### config.mk
export PLATFORM = asap7
export DESIGN_NAME = scarf_spi_master
export DESIGN_NICKNAME = d
export VERILOG_FILES = /design/src/rtl/scarf_spi_master.sv
export SDC_FILE = /design/constraint.sdc
export NUM_CORES = 1
export LEC_CHECK = 0
export ABC_AREA = 1
export BUFFER_PORTS_ARGS = -buffer_cell BUFx2_ASAP7_75t_R
export CAP_MARGIN = 20
export CORE_ASPECT_RATIO = 1.4
export CORE_MARGIN = 1
export CORE_UTILIZATION = 64
export CORNER = BC
export DETAILED_ROUTE_END_ITERATION = 16
export GPL_ROUTABILITY_DRIVEN = 1
export PLACE_DENSITY = 0.86
export RECOVER_POWER = 25
export SETUP_SLACK_MARGIN = 15.0
export SYNTH_ARGS = -nofsm -noshare
export SYNTH_HDL_FRONTEND = slang
export SYNTH_SLANG_ARGS = --single-unit
### constraint.sdc
# times in ps, capacitances in fF
create_clock -name clk -period 680 [get_ports clk]
set_input_delay 34 -clock clk [delete_from_list [all_inputs] [get_ports clk]]
set_output_delay 34 -clock clk [all_outputs]
set_load 0.5 [all_outputs]
### src/rtl/scarf_spi_master.sv
// SCARF SPI initiator: mode-0 master that frames a {rnw, slave_id} header plus
// caller-supplied payload bytes, returning each received payload byte on a strobe.
module scarf_spi_master #(
    parameter int CLK_DIV  = 4,
    parameter int CS_SETUP = 2,
    parameter int CS_HOLD  = 2
) (
    input  logic       clk,
    input  logic       rst_n_sync,
    input  logic       start,
    input  logic [6:0] slave_id,
    input  logic       rnw,
    input  logic [7:0] num_bytes,
    input  logic [7:0] wr_data,
    output logic       wr_ready,
    output logic [7:0] rd_data,
    output logic       rd_valid,
    output logic       busy,
    output logic       done,
    output logic       sclk,
    output logic       ss_n,
    output logic       mosi,
    input  logic       miso
);

    localparam int CW = 16;
    localparam logic [CW-1:0] CNT_ZERO   = CW'(0);
    localparam logic [CW-1:0] CNT_ONE    = CW'(1);
    localparam logic [CW-1:0] DIV_LAST   = CW'(CLK_DIV - 1);
    localparam logic [CW-1:0] DIV_PRE    = CW'(CLK_DIV - 2);
    localparam logic [CW-1:0] SETUP_LAST = CW'(CS_SETUP - 1);
    localparam logic [CW-1:0] HOLD_LAST  = CW'(CS_HOLD - 1);

    typedef enum logic [2:0] {
        ST_IDLE  = 3'd0,
        ST_SETUP = 3'd1,
        ST_SHIFT = 3'd2,
        ST_HOLD  = 3'd3,
        ST_DONE  = 3'd4
    } state_t;

    state_t      state_r, state_s;
    logic [CW-1:0] cnt_r, cnt_s;
    logic        sclk_r, sclk_s;
    logic        ss_n_r, ss_n_s;
    logic        mosi_r, mosi_s;
    logic        busy_r, busy_s;
    logic        done_r, done_s;
    logic        wr_ready_r, wr_ready_s;
    logic        rd_valid_r, rd_valid_s;
    logic [7:0]  rd_data_r, rd_data_s;
    // tx_sh holds the bits still to go after the one currently on mosi
    logic [6:0]  tx_sh_r, tx_sh_s;
    logic [6:0]  rx_sh_r, rx_sh_s;
    logic [2:0]  bit_cnt_r, bit_cnt_s;
    logic [7:0]  bytes_left_r, bytes_left_s;
    logic        hdr_r, hdr_s;

    assign sclk     = sclk_r;
    assign ss_n     = ss_n_r;
    assign mosi     = mosi_r;
    assign busy     = busy_r;
    assign done     = done_r;
    assign wr_ready = wr_ready_r;
    assign rd_valid = rd_valid_r;
    assign rd_data  = rd_data_r;

    // Next-state and next-register computation for the whole frame sequencer
    always_comb begin
        state_s      = state_r;
        cnt_s        = cnt_r;
        sclk_s       = sclk_r;
        ss_n_s       = ss_n_r;
        mosi_s       = mosi_r;
        busy_s       = busy_r;
        done_s       = 1'b0;
        wr_ready_s   = 1'b0;
        rd_valid_s   = 1'b0;
        rd_data_s    = rd_data_r;
        tx_sh_s      = tx_sh_r;
        rx_sh_s      = rx_sh_r;
        bit_cnt_s    = bit_cnt_r;
        bytes_left_s = bytes_left_r;
        hdr_s        = hdr_r;
        case (state_r)
            ST_IDLE: begin
                if (start) begin
                    busy_s       = 1'b1;
                    ss_n_s       = 1'b0;
                    sclk_s       = 1'b0;
                    mosi_s       = rnw;
                    tx_sh_s      = slave_id;
                    bytes_left_s = num_bytes;
                    bit_cnt_s    = 3'd0;
                    hdr_s        = 1'b1;
                    cnt_s        = CNT_ZERO;
                    state_s      = ST_SETUP;
                end else begin
                    busy_s = 1'b0;
                end
            end
            ST_SETUP: begin
                if (cnt_r == SETUP_LAST) begin
                    cnt_s   = CNT_ZERO;
                    state_s = ST_SHIFT;
                end else begin
                    cnt_s = cnt_r + CNT_ONE;
                end
            end
            ST_SHIFT: begin
                if (cnt_r == DIV_LAST) begin
                    cnt_s = CNT_ZERO;
                    if (!sclk_r) begin
                        sclk_s  = 1'b1;
                        rx_sh_s = {rx_sh_r[5:0], miso};
                        if ((bit_cnt_r == 3'd7) && !hdr_r) begin
                            rd_valid_s = 1'b1;
                            rd_data_s  = {rx_sh_r, miso};
                        end else begin
                            rd_valid_s = 1'b0;
                        end
                    end else begin
                        sclk_s = 1'b0;
                        if (bit_cnt_r == 3'd7) begin
                            bit_cnt_s = 3'd0;
                            if (bytes_left_r == 8'd0) begin
                                mosi_s  = 1'b0;
                                state_s = ST_HOLD;
                            end else begin
                                tx_sh_s      = wr_data[6:0];
                                mosi_s       = wr_data[7];
                                bytes_left_s = bytes_left_r - 8'd1;
                                hdr_s        = 1'b0;
                            end
                        end else begin
                            bit_cnt_s = bit_cnt_r + 3'd1;
                            mosi_s    = tx_sh_r[6];
                            tx_sh_s   = {tx_sh_r[5:0], 1'b0};
                        end
                    end
                end else begin
                    cnt_s = cnt_r + CNT_ONE;
                    // Raised one cycle early so the pulse coincides with the capture cycle
                    if (sclk_r && (cnt_r == DIV_PRE) && (bit_cnt_r == 3'd7)
                        && (bytes_left_r != 8'd0)) begin
                        wr_ready_s = 1'b1;
                    end else begin
                        wr_ready_s = 1'b0;
                    end
                end
            end
            ST_HOLD: begin
                if (cnt_r == HOLD_LAST) begin
                    cnt_s   = CNT_ZERO;
                    ss_n_s  = 1'b1;
                    mosi_s  = 1'b0;
                    done_s  = 1'b1;
                    state_s = ST_DONE;
                end else begin
                    cnt_s = cnt_r + CNT_ONE;
                end
            end
            ST_DONE: begin
                busy_s  = 1'b0;
                state_s = ST_IDLE;
            end
            default: begin
                busy_s  = 1'b0;
                ss_n_s  = 1'b1;
                sclk_s  = 1'b0;
                mosi_s  = 1'b0;
                cnt_s   = CNT_ZERO;
                state_s = ST_IDLE;
            end
        endcase
    end

    // State register
    always_ff @(posedge clk or negedge rst_n_sync) begin
        if (!rst_n_sync) begin
            state_r <= ST_IDLE;
        end else begin
            state_r <= state_s;
        end
    end

    // Datapath and output registers
    always_ff @(posedge clk or negedge rst_n_sync) begin
        if (!rst_n_sync) begin
            cnt_r        <= CNT_ZERO;
            sclk_r       <= 1'b0;
            ss_n_r       <= 1'b1;
            mosi_r       <= 1'b0;
            busy_r       <= 1'b0;
            done_r       <= 1'b0;
            wr_ready_r   <= 1'b0;
            rd_valid_r   <= 1'b0;
            rd_data_r    <= 8'h00;
            tx_sh_r      <= 7'h00;
            rx_sh_r      <= 7'h00;
            bit_cnt_r    <= 3'd0;
            bytes_left_r <= 8'd0;
            hdr_r        <= 1'b0;
        end else begin
            cnt_r        <= cnt_s;
            sclk_r       <= sclk_s;
            ss_n_r       <= ss_n_s;
            mosi_r       <= mosi_s;
            busy_r       <= busy_s;
            done_r       <= done_s;
            wr_ready_r   <= wr_ready_s;
            rd_valid_r   <= rd_valid_s;
            rd_data_r    <= rd_data_s;
            tx_sh_r      <= tx_sh_s;
            rx_sh_r      <= rx_sh_s;
            bit_cnt_r    <= bit_cnt_s;
            bytes_left_r <= bytes_left_s;
            hdr_r        <= hdr_s;
        end
    end

endmodule

After elaboration in Yosys (flattened, before gate mapping)
Index checks and enable logic that the tools add are counted.
{"block": "totals", "word_cells": 123, "output_inout_bits": 15, "input_bits": 28, "ff_bits": 60}
{"block": "classes", "add_sub_neg": 3, "n_reduce_logical": 24, "bitwise": 5, "n_eq_ne": 17, "muxes": 59}
{"operator": "16-bit case mux with 4 select lines", "n": 1}
{"operator": "16-bit 2-to-1 mux", "n": 3}
{"operator": "8-bit 2-to-1 mux", "n": 5}
{"operator": "7-bit 2-to-1 mux", "n": 5}
{"operator": "3-bit 2-to-1 mux", "n": 11}
{"operator": "16-bit by 2-bit equality test with 1-bit output (second input constant)", "n": 2}
{"operator": "1-bit 2-to-1 mux", "n": 25}
{"operator": "16-bit by 1-bit adder with 16-bit output (second input constant)", "n": 1}
{"operator": "16-bit by 1-bit equality test with 1-bit output (second input constant)", "n": 1}
{"operator": "2-bit != test (second input constant)", "n": 8}
{"operator": "8-bit case mux with 2 select lines", "n": 1}
{"operator": "7-bit case mux with 2 select lines", "n": 1}
{"operator": "3-bit case mux with 4 select lines", "n": 1}
{"operator": "5-bit AND reduction", "n": 2}
{"operator": "3-bit AND reduction", "n": 3}
{"operator": "3-bit OR reduction", "n": 3}
{"operator": "8-bit zero test", "n": 1}
{"operator": "4-bit AND reduction", "n": 2}
{"operator": "8-bit nonzero test", "n": 1}
{"operator": "8-bit by 1-bit subtractor with 8-bit output (second input constant)", "n": 1}
{"operator": "7-bit AND reduction", "n": 1}
{"operator": "3-bit by 2-bit equality test with 1-bit output (second input constant)", "n": 2}
{"operator": "3-bit equality test (second input constant)", "n": 2}
{"operator": "1-bit case mux with 3 select lines", "n": 2}
{"operator": "14 further kinds", "n": 23}

Logic depth before layout (Yosys ltp)
Gate-level depths: netlist (run 1).
{"block": "depth", "word_depth": 7, "depth_mapped": 9, "depth_no_buf": 9}

Worst setup path after synthesis (run 1)
Ideal clock, no wire load.
{"block": "synth_path", "path_type": "reg2reg", "from": "register state_r[1]", "to": "register tx_sh_r[1]", "path_stages_with_launch": 10, "path_buffers": 2, "setup_slack_ps": 455.0, "arrival_time_ps": 210.2, "cell_sequence": "DFFASRHQNx1 INVx2 NAND2x2 INVx3 BUFx6f OAI21x1 NAND2x2 BUFx6f NOR3x1 NOR2x2"}
{"block": "synth_between", "elab_chain_len": 3}
{"item": "from (decl)", "line": "42", "text": "state_t state_r, state_s;"}
{"item": "from (signal assigned)", "line": "183", "text": "state_r <= state_s;"}
{"item": "3-bit by 2-bit equality test with 1-bit output / 3-bit zero test (equally long branches)", "line": "85", "text": "case (state_r)"}
{"item": "3-bit != test (no line) (tied with other cells)"}
{"item": "5-bit AND reduction (no line)"}
{"item": "to (signal assigned)", "line": "214", "text": "tx_sh_r <= tx_sh_s;"}
{"item": "to (decl)", "line": "53", "text": "logic [6:0] tx_sh_r, tx_sh_s;"}
Parallel ways exist; a longest one is shown, timed or not.
A chain may end at the register's enable or synchronous reset.

Worst setup path in the final report (run 1)
{"block": "layout_path", "from": "register state_r[1]", "to": "register tx_sh_r[3]"}
The elaborated chain is that of the path after synthesis.

==> results of run 1 <==
[cell families (layout without fill, tap and decap cells)]
kind of cell | Yosys count | after routing | share of synthesized area (%)
AO/OA/AOI/OAI | 89 | 89 | 17.3
other | 1 | 60 | 0.0789
buffers and inverters | 76 | 123 | 7.23
XOR/XNOR | 7 | 7 | 2.03
flip-flops | 60 | 60 | 41.0
AND/OR/NAND/NOR | 183 | 183 | 32.3
[synth_stat cells, types with 2 or more instances]
| library cell | count | area, µm² |
|---|---|---|
| AOI21x1_ASAP7_75t_R | 8 | 0.933 |
| OR4x1_ASAP7_75t_R | 4 | 0.408 |
| NOR2x1_ASAP7_75t_R | 61 | 5.34 |
| BUFx3_ASAP7_75t_R | 3 | 0.262 |
| AND3x1_ASAP7_75t_R | 17 | 1.49 |
| OAI21x1_ASAP7_75t_R | 32 | 3.73 |
| OA21x2_ASAP7_75t_R | 10 | 1.02 |
| INVx1_ASAP7_75t_R | 60 | 2.62 |
| NOR3x1_ASAP7_75t_R | 10 | 1.60 |
| AND2x2_ASAP7_75t_R | 12 | 1.05 |
| BUFx6f_ASAP7_75t_R | 3 | 0.437 |
| AOI22x1_ASAP7_75t_R | 4 | 0.583 |
| NOR2x2_ASAP7_75t_R | 3 | 0.437 |
| NAND2x2_ASAP7_75t_R | 5 | 0.729 |
| XNOR2x2_ASAP7_75t_R | 3 | 0.481 |
| OAI22x1_ASAP7_75t_R | 3 | 0.437 |
| OR2x2_ASAP7_75t_R | 2 | 0.175 |
| NAND3x1_ASAP7_75t_R | 4 | 0.642 |
| AO21x1_ASAP7_75t_R | 30 | 2.62 |
| XOR2x2_ASAP7_75t_R | 4 | 0.642 |
| BUFx2_ASAP7_75t_R | 6 | 0.437 |
| AND4x1_ASAP7_75t_R | 5 | 0.510 |
| INVx2_ASAP7_75t_R | 3 | 0.175 |
| NAND2x1_ASAP7_75t_R | 58 | 5.07 |
| DFFASRHQNx1_ASAP7_75t_R | 60 | 22.7 |
[placed cells by master, fill, tap and decap left out, types with 12 or more instances in the layout]
master | synthesis | layout
BUFx2_ASAP7_75t_R | 6 | 43
NOR2x1_ASAP7_75t_R | 61 | 61
DFFASRHQNx1_ASAP7_75t_R | 60 | 60
NAND2x1_ASAP7_75t_R | 58 | 58
TIEHIx1_ASAP7_75t_R | 1 | 60
AO21x1_ASAP7_75t_R | 30 | 30
OAI21x1_ASAP7_75t_R | 32 | 32
INVx1_ASAP7_75t_R | 60 | 60
AND3x1_ASAP7_75t_R | 17 | 17
AND2x2_ASAP7_75t_R | 12 | 12
[per-layer routing]
layer	global-route usage, %	share of wire, %	vias to the layer above
M5	3.92	3.8	0
M2	17.7	32	1998
M3	22.9	57	161
M7	0	0	-
M4	1.67	6.3	58
M1	-	-	1463
M6	0	0	0
[per-stage QoR]
step	hold WS [ps]	setup WS (ps)	total power [µW]	util, %
floorplan	8.21	455	94.4	-
global placement	38.3	375	101	73.6
detailed placement	38.1	370	101	73.6
CTS	0.535	366	214	75.9
global route	1.24	350	219	76.0
finish	2.27	362	213	76.0
[worst max-delay path, delay by kind of cell, from the launching register on]
family	cells	cell delay [ps]
AOI/OAI and AO/OA	1	33
DFF	1	61
buffers and inverters	2	53
and+or+nand+nor	5	158
[layout make-up]
type	instances	area, µm²	share of cell area [%]
multi-input cells	279	28.6	44.6
flip-flops and latches	60	22.7	35.4
repair buffers	43	3.13	4.88
inverters	64	2.87	4.47
tie cells	60	2.62	4.09
well taps	80	2.33	3.63
clock buffers	12	1.56	2.43
clock inverters	4	0.350	0.545
[state kept, by name, indices dropped and copies added, names as in the netlist, 3 cells and up]
name          flops
bit_cnt_r         3
bytes_left_r      8
cnt_r            16
rd_data           8
rx_sh_r           7
state_r           3
tx_sh_r           7
[power by group]
part	switching, µW	total [µW]	internal [µW]
clock	52.4	114	61.4
sequential	0	85.7	85.7
combinational	8.64	13.4	4.69
[worst paths after layout]
kind                                    from         endpoint  slack, ps  depth (start not counted)
worst max-delay path              state_r[1]       tx_sh_r[3]        362                          8
min in group asynchronous         rst_n_sync  bytes_left_r[6]         15                          1
worst min register to register         hdr_r            hdr_r         38                          1
worst max register to register    state_r[1]       tx_sh_r[3]        362                          8
max in group asynchronous         rst_n_sync             ss_n        579                          1
worst min-delay path            num_bytes[5]  bytes_left_r[5]          2                          3
==> metrics, run 1 <==
worst-path maximum fanout 27; kind of end point of the critical path flip-flop; register area share after synthesis 41.0%; Via Count 3680; Root Buffer Master BUFx4_ASAP7_75t_R; final clock period utilization by the worst path around 47%; mean instance size in the synthesized netlist 0.133 µm²; setup repair after global routing missed its margin false; path type of the worst min-delay path in2reg; Worst-Skew Late Latency approximately 47 ps; # hold bufs at CTS 0; amount of wire on M4 after detailed routing 59 µm; number of instances in the synthesized netlist approximately 420; run status finished clean; largest net degree at the start of global routing between 60 and 70; detailed-routing wirelength on M2 between 300 and 400 µm; area of the mapped netlist 55.4 µm²; average vias per placed instance 6.11; number of max-cap violations 0; cell-by-cell listing of the critical path INVx2, NAND2x2, INVx3, OAI21x1, NAND2x2, NOR2x1, NAND2x1, NAND2x1; wire length of the first global-routing pass around 1.6 mm; Fmax achieved 3.15 GHz; initial core utilization 65.5%; Critical-path top delay cell NAND2x2_ASAP7_75t_R; half-perimeter wire length after detailed placement around 750 µm; number of clock sinks 60; core area 84.6 µm²; Slew Limit Fails 0; number of placed I/O pins 43; DIE AREA 128 µm²; Max-Slew Margin vs Limit a little under a third; Overall Global Routing Usage 9.57%; Peak VDD IR 0.898 mV; synthesis warning total 1; Setup TNS 0 ps; category of the most critical setup path reg2reg; sum of M3 wire segment lengths after detailed routing roughly 540 µm; dominant synthesized flop cell DFFASRHQNx1_ASAP7_75t_R; fill cell count roughly 460; crit-path max cell delay 61 ps; number of inserted diodes 0; depth of the CTS H-tree 3; routed wirelength normalized by instance count 1.57 µm; vias in the first global route roughly 3700; clock slew seen by the registers of the worst setup and hold paths about 17 ps; data required time at the worst endpoint 721 ps; critical path startpoint category flip-flop; area growth from synthesis to layout 15.9%; CTS tree done; number of distinct library cells after synthesis 31; row cnt 40; global route total overflow 0; global placer's final weighted congestion 0.575; Vert. Die Dim 13.0 µm; number of remaining DRC errors 0; hold violation total from the final report 0; number of synthesized register bits 60; Data arrival, critical path 359 ps; Max Root-Sink Buffers 2; final setup skew 3.13 ps; x dimension of the die 9.86 µm; total length of routed wires 943 µm; placement-stage cell area 62.3 µm²; number of non-filler instances in the completed layout 602; number of port buffers 42; count of placed standard cells including taps 585; number of buffers added by the clock tree synthesis step 9; DRT antenna net count 0; length of the first detailed-routing pass in iterations 4; cells resized by post-CTS repair 0; share of cells above drive strength 1 20.1%; Min Clock Period, post-route approximately 320 ps; Post CTS Setup Buffer Count 0; number of nets at the end of the flow around 550; final design instance area without fill 64.2 µm²; Final Setup Violations 0; cell leakage power roughly 0.034 µW; DR iter-0 viols 53; Async S/R FF share, synth 100%; cell area power density 3310 nW/µm²; actual transition at the worst max-transition pin between 200 and 250 ps
Note: power is estimated with default switching activity, not from simulation.
==> run 2: changes to the inputs <==
Settings changed: CORE_UTILIZATION 64 to 60, PLACE_DENSITY 0.86 to 0.81.
Clock period 680 ps to 303 ps, I/O delays scaled along.
==> metrics, run 2 (same netlist as run 1, synthesis figures left out) <==
largest net degree at the start of global routing 40 (-34%); actual transition at the worst max-transition pin 133 ps (-86.1 ps); Worst path most repeated cell NAND2x1_ASAP7_75t_R; setup repair after global routing missed its margin false; wire length of the first global-routing pass 1.61 mm (+2.7%); number of buffers added by the clock tree synthesis step 9 (unchanged); clock slew seen by the registers of the worst setup and hold paths 16 ps (about the same); row cnt 41 (+2.5%); length of the first detailed-routing pass in iterations 4 (unchanged); Vert. Die Dim 13.4 µm (+2.8%); Fmax achieved 3.84 GHz (+22%); power after layout 463 µW (+120%); depth of the CTS H-tree 3 (unchanged); half-perimeter wire length after detailed placement 734 µm (-2.2%); Peak VDD IR 3.34 mV (+270%); routed wirelength normalized by instance count 1.54 µm (-1.5%); number of clock sinks 60 (unchanged); Overall Global Routing Usage 9.27% (-0.30 points); number of inserted diodes 0 (unchanged); kind of end point of the critical path flip-flop; Worst-Skew Late Latency 46 ps (about the same); sum of M3 wire segment lengths after detailed routing 523 µm (-3.3%); Critical-path top delay cell DFFASRHQNx1_ASAP7_75t_R; detailed-routing wirelength on M2 325 µm (+6.2%); number of placed I/O pins 43 (unchanged); final clock period utilization by the worst path 85.9% (+39 points); worst-path maximum fanout 25 (-7.4%); data required time at the worst endpoint 344 ps (-377 ps); number of max-cap violations 0 (unchanged); vias in the first global route 3789 (+2.9%); initial core utilization 62.2% (-3.3 points); flip-flop count of the largest register, all copies and words added 16 (unchanged); share of cells above drive strength 1 23.5% (+3.4 points); Min Clock Period, post-route 260 ps (-57.3 ps); Final Setup Violations 0 (unchanged); total length of routed wires 967 µm (+2.5%); category of the most critical setup path reg2reg; Max-Slew Margin vs Limit 58.3% (+27 points); DRT antenna net count 0 (unchanged); amount of wire on M4 after detailed routing 68 µm (+15%); number of port buffers 42 (unchanged); Data arrival, critical path 301 ps (-57 ps); Slew Limit Fails 0 (unchanged); count of cell instances traversed by the critical path 8 (unchanged); DR iter-0 viols 44 (-17%); x dimension of the die 10.1 µm (+2.6%); global placer's final weighted congestion 0.537 (-6.5%); Root Buffer Master BUFx4_ASAP7_75t_R; top library cells by usage in the layout, fill and taps aside NOR2x1_ASAP7_75t_R (61), BUFx2_ASAP7_75t_R (61), INVx1_ASAP7_75t_R (60), DFFASRHQNx1_ASAP7_75t_R (60), TIEHIx1_ASAP7_75t_R (60); number of remaining DRC errors 0 (unchanged); Hold Slack 0.387 ps (-1.88 ps); length in cells of the worst reg-to-reg path 8 (unchanged); cell area power density 7030 nW/µm² (+110%); run status finished clean; global route total overflow 0 (unchanged); CTS tree done; path type of the worst min-delay path in2async; final setup skew 2.93 ps (-0.203 ps); cell-by-cell listing of the critical path NAND2x1, NOR2x1, NAND2x2, OAI21x1, NAND2x2, NOR2x1, NAND2x1, NAND2x1; Via Count 3870 (+5.2%); critical path startpoint category flip-flop; Setup TNS 0 ps (unchanged); area growth from synthesis to layout 18.9%; DIE AREA 135 µm² (+5.5%); number of nets at the end of the flow 568 (+4.2%); most flop-heavy register cnt_r; crit-path max cell delay 60 ps (about the same); hold violation total from the final report 0 (unchanged); Buf+Inv Stages, Crit Path 0 (-2); Max Root-Sink Buffers 2 (unchanged); kind of cell with the highest combined delay on the critical path simple AND/OR/NAND/NOR gates; core area 89.1 µm² (+5.3%); cell leakage power 0.0355 µW (+3.6%); average vias per placed instance 6.17 (+0.97%)
==> run 2: changes by cell type in the layout (fill, tap and decap cells not counted), sizes merged <==
cell	before	now
BUF	55	77
INV	68	69
==> run 2: final cells by class <==
type | count | area [µm²]
sequential | 60 | 22.7
inverter | 64 | 2.87
multi-input combinational | 279 | 28.6
clock inverter | 5 | 0.408
timing repair buffer | 66 | 4.88
tap | 82 | 2.39
clock buffer | 11 | 1.33
fill | 500 | 23.2
tie | 60 | 2.62
==> run 2: worst reg2reg max path: stages, from the launching register on <==
cell	delay, ps
DFFASRHQNx1_ASAP7_75t_R	60
NAND2x1_ASAP7_75t_R	19
NOR2x1_ASAP7_75t_R	16
NAND2x2_ASAP7_75t_R	22
OAI21x1_ASAP7_75t_R	15
NAND2x2_ASAP7_75t_R	48
NOR2x1_ASAP7_75t_R	50
NAND2x1_ASAP7_75t_R	18
NAND2x1_ASAP7_75t_R	7
==> run 2: path summary, 6_finish.rpt <==
path,startpoint,end,slack (ps)
worst max-delay path,cnt_r[8],tx_sh_r[2],43
worst max register to register,cnt_r[8],tx_sh_r[2],43
max in group asynchronous,rst_n_sync,wr_ready,224
worst min register to register,hdr_r,hdr_r,39
worst min-delay path,rst_n_sync,bytes_left_r[0],0.4
min in group clk,num_bytes[1],bytes_left_r[1],1
==> run 2: metrics by stage <==
| step | cells | setup WS [ps] | utilization (%) | area, µm² |
|---|---|---|---|---|
| 2_1_floorplan | 475 | 78.1 | - | 58.0 |
| 3_3_place_gp | 592 | 56.7 | 70.5 | 62.8 |
| 3_5_place_dp | 592 | 54.6 | 70.5 | 62.8 |
| 4_1_cts | 627 | 51.0 | 74.0 | 65.9 |
| 5_1_grt | 627 | 37.6 | 74.0 | 65.9 |
| 6_report | 627 | 42.7 | 74.0 | 65.9 |
==> run 2: power by group <==
group          leakage [µW]  switching (µW)  total, µW  internal (µW)
Sequential          0.00659               0        192            192
Combinational        0.0275            20.8       35.5           14.7
Clock               0.00136             119        236            117
==> run 2: what timing repair did <==
action	4_1_cts	5_1_grt
hold buffers	19	0
resized for setup	0	0
setup buffers	0	0
hold endpoints to repair	50	0
==> run 2: layer usage <==
layer,vias to the layer above,part of all wire (%),track usage (%)
M5,2,5.2,3.69
M2,2132,34,18.5
M3,183,54,20.3
M7,-,0,0
M4,44,7.0,2.64
M1,1509,-,-
M6,0,0,0
==> run 3: changes to the inputs <==
Clock period 303 ps to 270 ps, I/O delays scaled along.
==> metrics, run 3 (same netlist as run 1, synthesis figures left out) <==
run status finished with violations; violations in the final reports hold timing; DRT antenna net count 0 (unchanged); clock slew seen by the registers of the worst setup and hold paths 15 ps (about the same); CP Capture Point bytes_left_r[6]; half-perimeter wire length after detailed placement 744 µm (+1.4%); kind of end point of the critical path flip-flop; area growth from synthesis to layout 20.9%; switching component of the power 147 µW (+4.9%); final clock period utilization by the worst path 90.0% (+4.1 points); number of non-filler instances in the completed layout 638 (+1.8%); total length of routed wires 973 µm (+0.62%); Max Root-Sink Buffers 2 (unchanged); worst-path maximum fanout 7 (-72%); Root Buffer Master BUFx4_ASAP7_75t_R; initial core utilization 62.2% (unchanged); Crit. Startpoint bytes_left_r[0]; Buf+Inv Stages, Crit Path 1 (+1); Slew Limit Fails 0 (unchanged); core area 89.1 µm² (unchanged); critical register-to-register path startpoint bytes_left_r[0]; cell-by-cell listing of the critical path NAND2x1, NOR2x1, NAND2x1, NOR2x1, AO21x1, NOR2x2, INVx2, OAI21x1; final design instance area without fill 67.0 µm² (+1.7%); Vert. Die Dim 13.4 µm (unchanged); share of cells above drive strength 1 25.0% (+1.5 points); Min Clock Period, post-route 243 ps (-17.4 ps); critical path startpoint category flip-flop; number of max-cap violations 0 (unchanged); Worst-Skew Late Latency 46 ps (about the same); DIE AREA 135 µm² (unchanged); crit-path max cell delay 49 ps (-12 ps); endpoint of the most critical register-to-register path bytes_left_r[6]; largest net degree at the start of global routing 41 (+2.5%); count of placed standard cells including taps 595 (+0.51%); path type of the worst min-delay path in2async; DR iter-0 viols 55 (+25%); logic gate share of total power 7.6% (about the same); vias in the first global route 3848 (+1.6%); most flop-heavy register cnt_r; count of cell instances traversed by the critical path 8 (unchanged); kind of cell with the highest combined delay on the critical path simple AND/OR/NAND/NOR gates; switching portion of total power 26.6% (-3.6 points); number of remaining DRC errors 0 (unchanged); average vias per placed instance 5.97 (-3.2%); placement-stage cell area 63.0 µm² (+0.42%); row cnt 41 (unchanged); number of placed I/O pins 43 (unchanged); global route total overflow 0 (unchanged); hold violation total from the final report 1 (+1); global placer's final weighted congestion 0.543 (+1.2%); Peak VDD IR 3.84 mV (+15%); data required time at the worst endpoint 301 ps (-43 ps); Fmax achieved 4.12 GHz (+7.2%); Data arrival, critical path 274 ps (-27 ps); cell area power density 8220 nW/µm² (+17%); number of port buffers 42 (unchanged); P_int 404 µW (+25%); actual transition at the worst max-transition pin 147 ps (+13.3 ps); setup repair after global routing missed its margin false; register-to-register setup slack 27 ps (-16 ps); number of nets at the end of the flow 579 (+1.9%); depth of the CTS H-tree 3 (unchanged); Hold Slack -1.81 ps (-2.20 ps); Critical-path top delay cell DFFASRHQNx1_ASAP7_75t_R; category of the most critical setup path reg2reg; Overall Global Routing Usage 9.39% (+0.11 points); routed wirelength normalized by instance count 1.53 µm (-1.1%); top library cells by usage in the layout, fill and taps aside BUFx2_ASAP7_75t_R (69), NOR2x1_ASAP7_75t_R (61), INVx1_ASAP7_75t_R (60), DFFASRHQNx1_ASAP7_75t_R (60), TIEHIx1_ASAP7_75t_R (60); final setup skew 3.25 ps (+0.324 ps); Final Setup Violations 0 (unchanged); number of buffers added by the clock tree synthesis step 9 (unchanged); cell leakage power 0.0367 µW (+3.6%); number of inserted diodes 0 (unchanged); length in cells of the worst reg-to-reg path 8 (unchanged); Setup TNS 0 ps (unchanged); CTS tree done; flip-flop count of the largest register, all copies and words added 16 (unchanged); clock power share 53.2% (+2.3 points); Max-Slew Margin vs Limit 54.2% (-4.1 points); length of the first detailed-routing pass in iterations 3 (-1); number of clock sinks 60 (unchanged); wire length of the first global-routing pass 1.62 mm (+0.75%); cells resized by post-CTS repair 0 (unchanged); Via Count 3812 (-1.5%); share of power burned in registers 39.1% (-2.3 points); x dimension of the die 10.1 µm (unchanged); most common cell after layout, fill and taps aside BUFx2_ASAP7_75t_R
[run 3: layout make-up]
cell class	count	area, µm²
inverters	64	2.87
flip-flops and latches	60	22.7
clock inverters	2	0.160
multi-input cells	279	28.6
clock buffers	14	1.81
fillers	482	22.0
repair buffers	77	5.80
tie cells	60	2.62
well taps	82	2.39
[run 3: timing repair]
item                       4_1_cts  5_1_grt
hold buffers                    22        4
setup buffers                    0        1
hold endpoints to repair        53        2
setup endpoints to repair        0        8
[run 3: power groups by stage]
stage / clock [µW] / combinational (µW) / sequential, µW
after floorplan: 0 / 16.1 / 222
after global placement: 0 / 33.2 / 222
after detailed placement: 0 / 33.2 / 222
after CTS: 295 / 40.2 / 216
after global routing: 307 / 44.3 / 216
final: 293 / 41.9 / 216
[run 3: worst min-delay path by stage]
stage | end | slack [ps]
floorplan | ss_n | -12
global placement | rx_sh_r[0] | 31
detailed placement | rx_sh_r[0] | 31
CTS | tx_sh_r[5] | 0.8
global route | bytes_left_r[7] | 0.3
finish | bytes_left_r[7] | -2
[run 3: metrics by stage]
step	utilization (%)	worst slack, ps	power, µW
final	75.2	27.1	551
after floorplan	-	45.1	238
after CTS	74.8	21.5	551
after global placement	70.7	28.7	255
after global routing	75.2	17.6	566
after detailed placement	70.7	24.0	255
[run 3: per-layer routing]
layer	routed length [µm]	global-route usage, %	vias up
M1	-	-	1532
M2	328	18.7	2081
M3	523	20.3	149
M4	65	1.99	50
M5	55	4.80	0
M6	0	0	0
M7	0	0	-
[run 3: worst register-to-register path, delay by kind of cell (launching register included)]
family,cells,stage delay [ps]
AO/OA/AOI/OAI,2,53
buffers and inverters,1,17
AND/OR/NAND/NOR,5,110
flip-flops,1,49
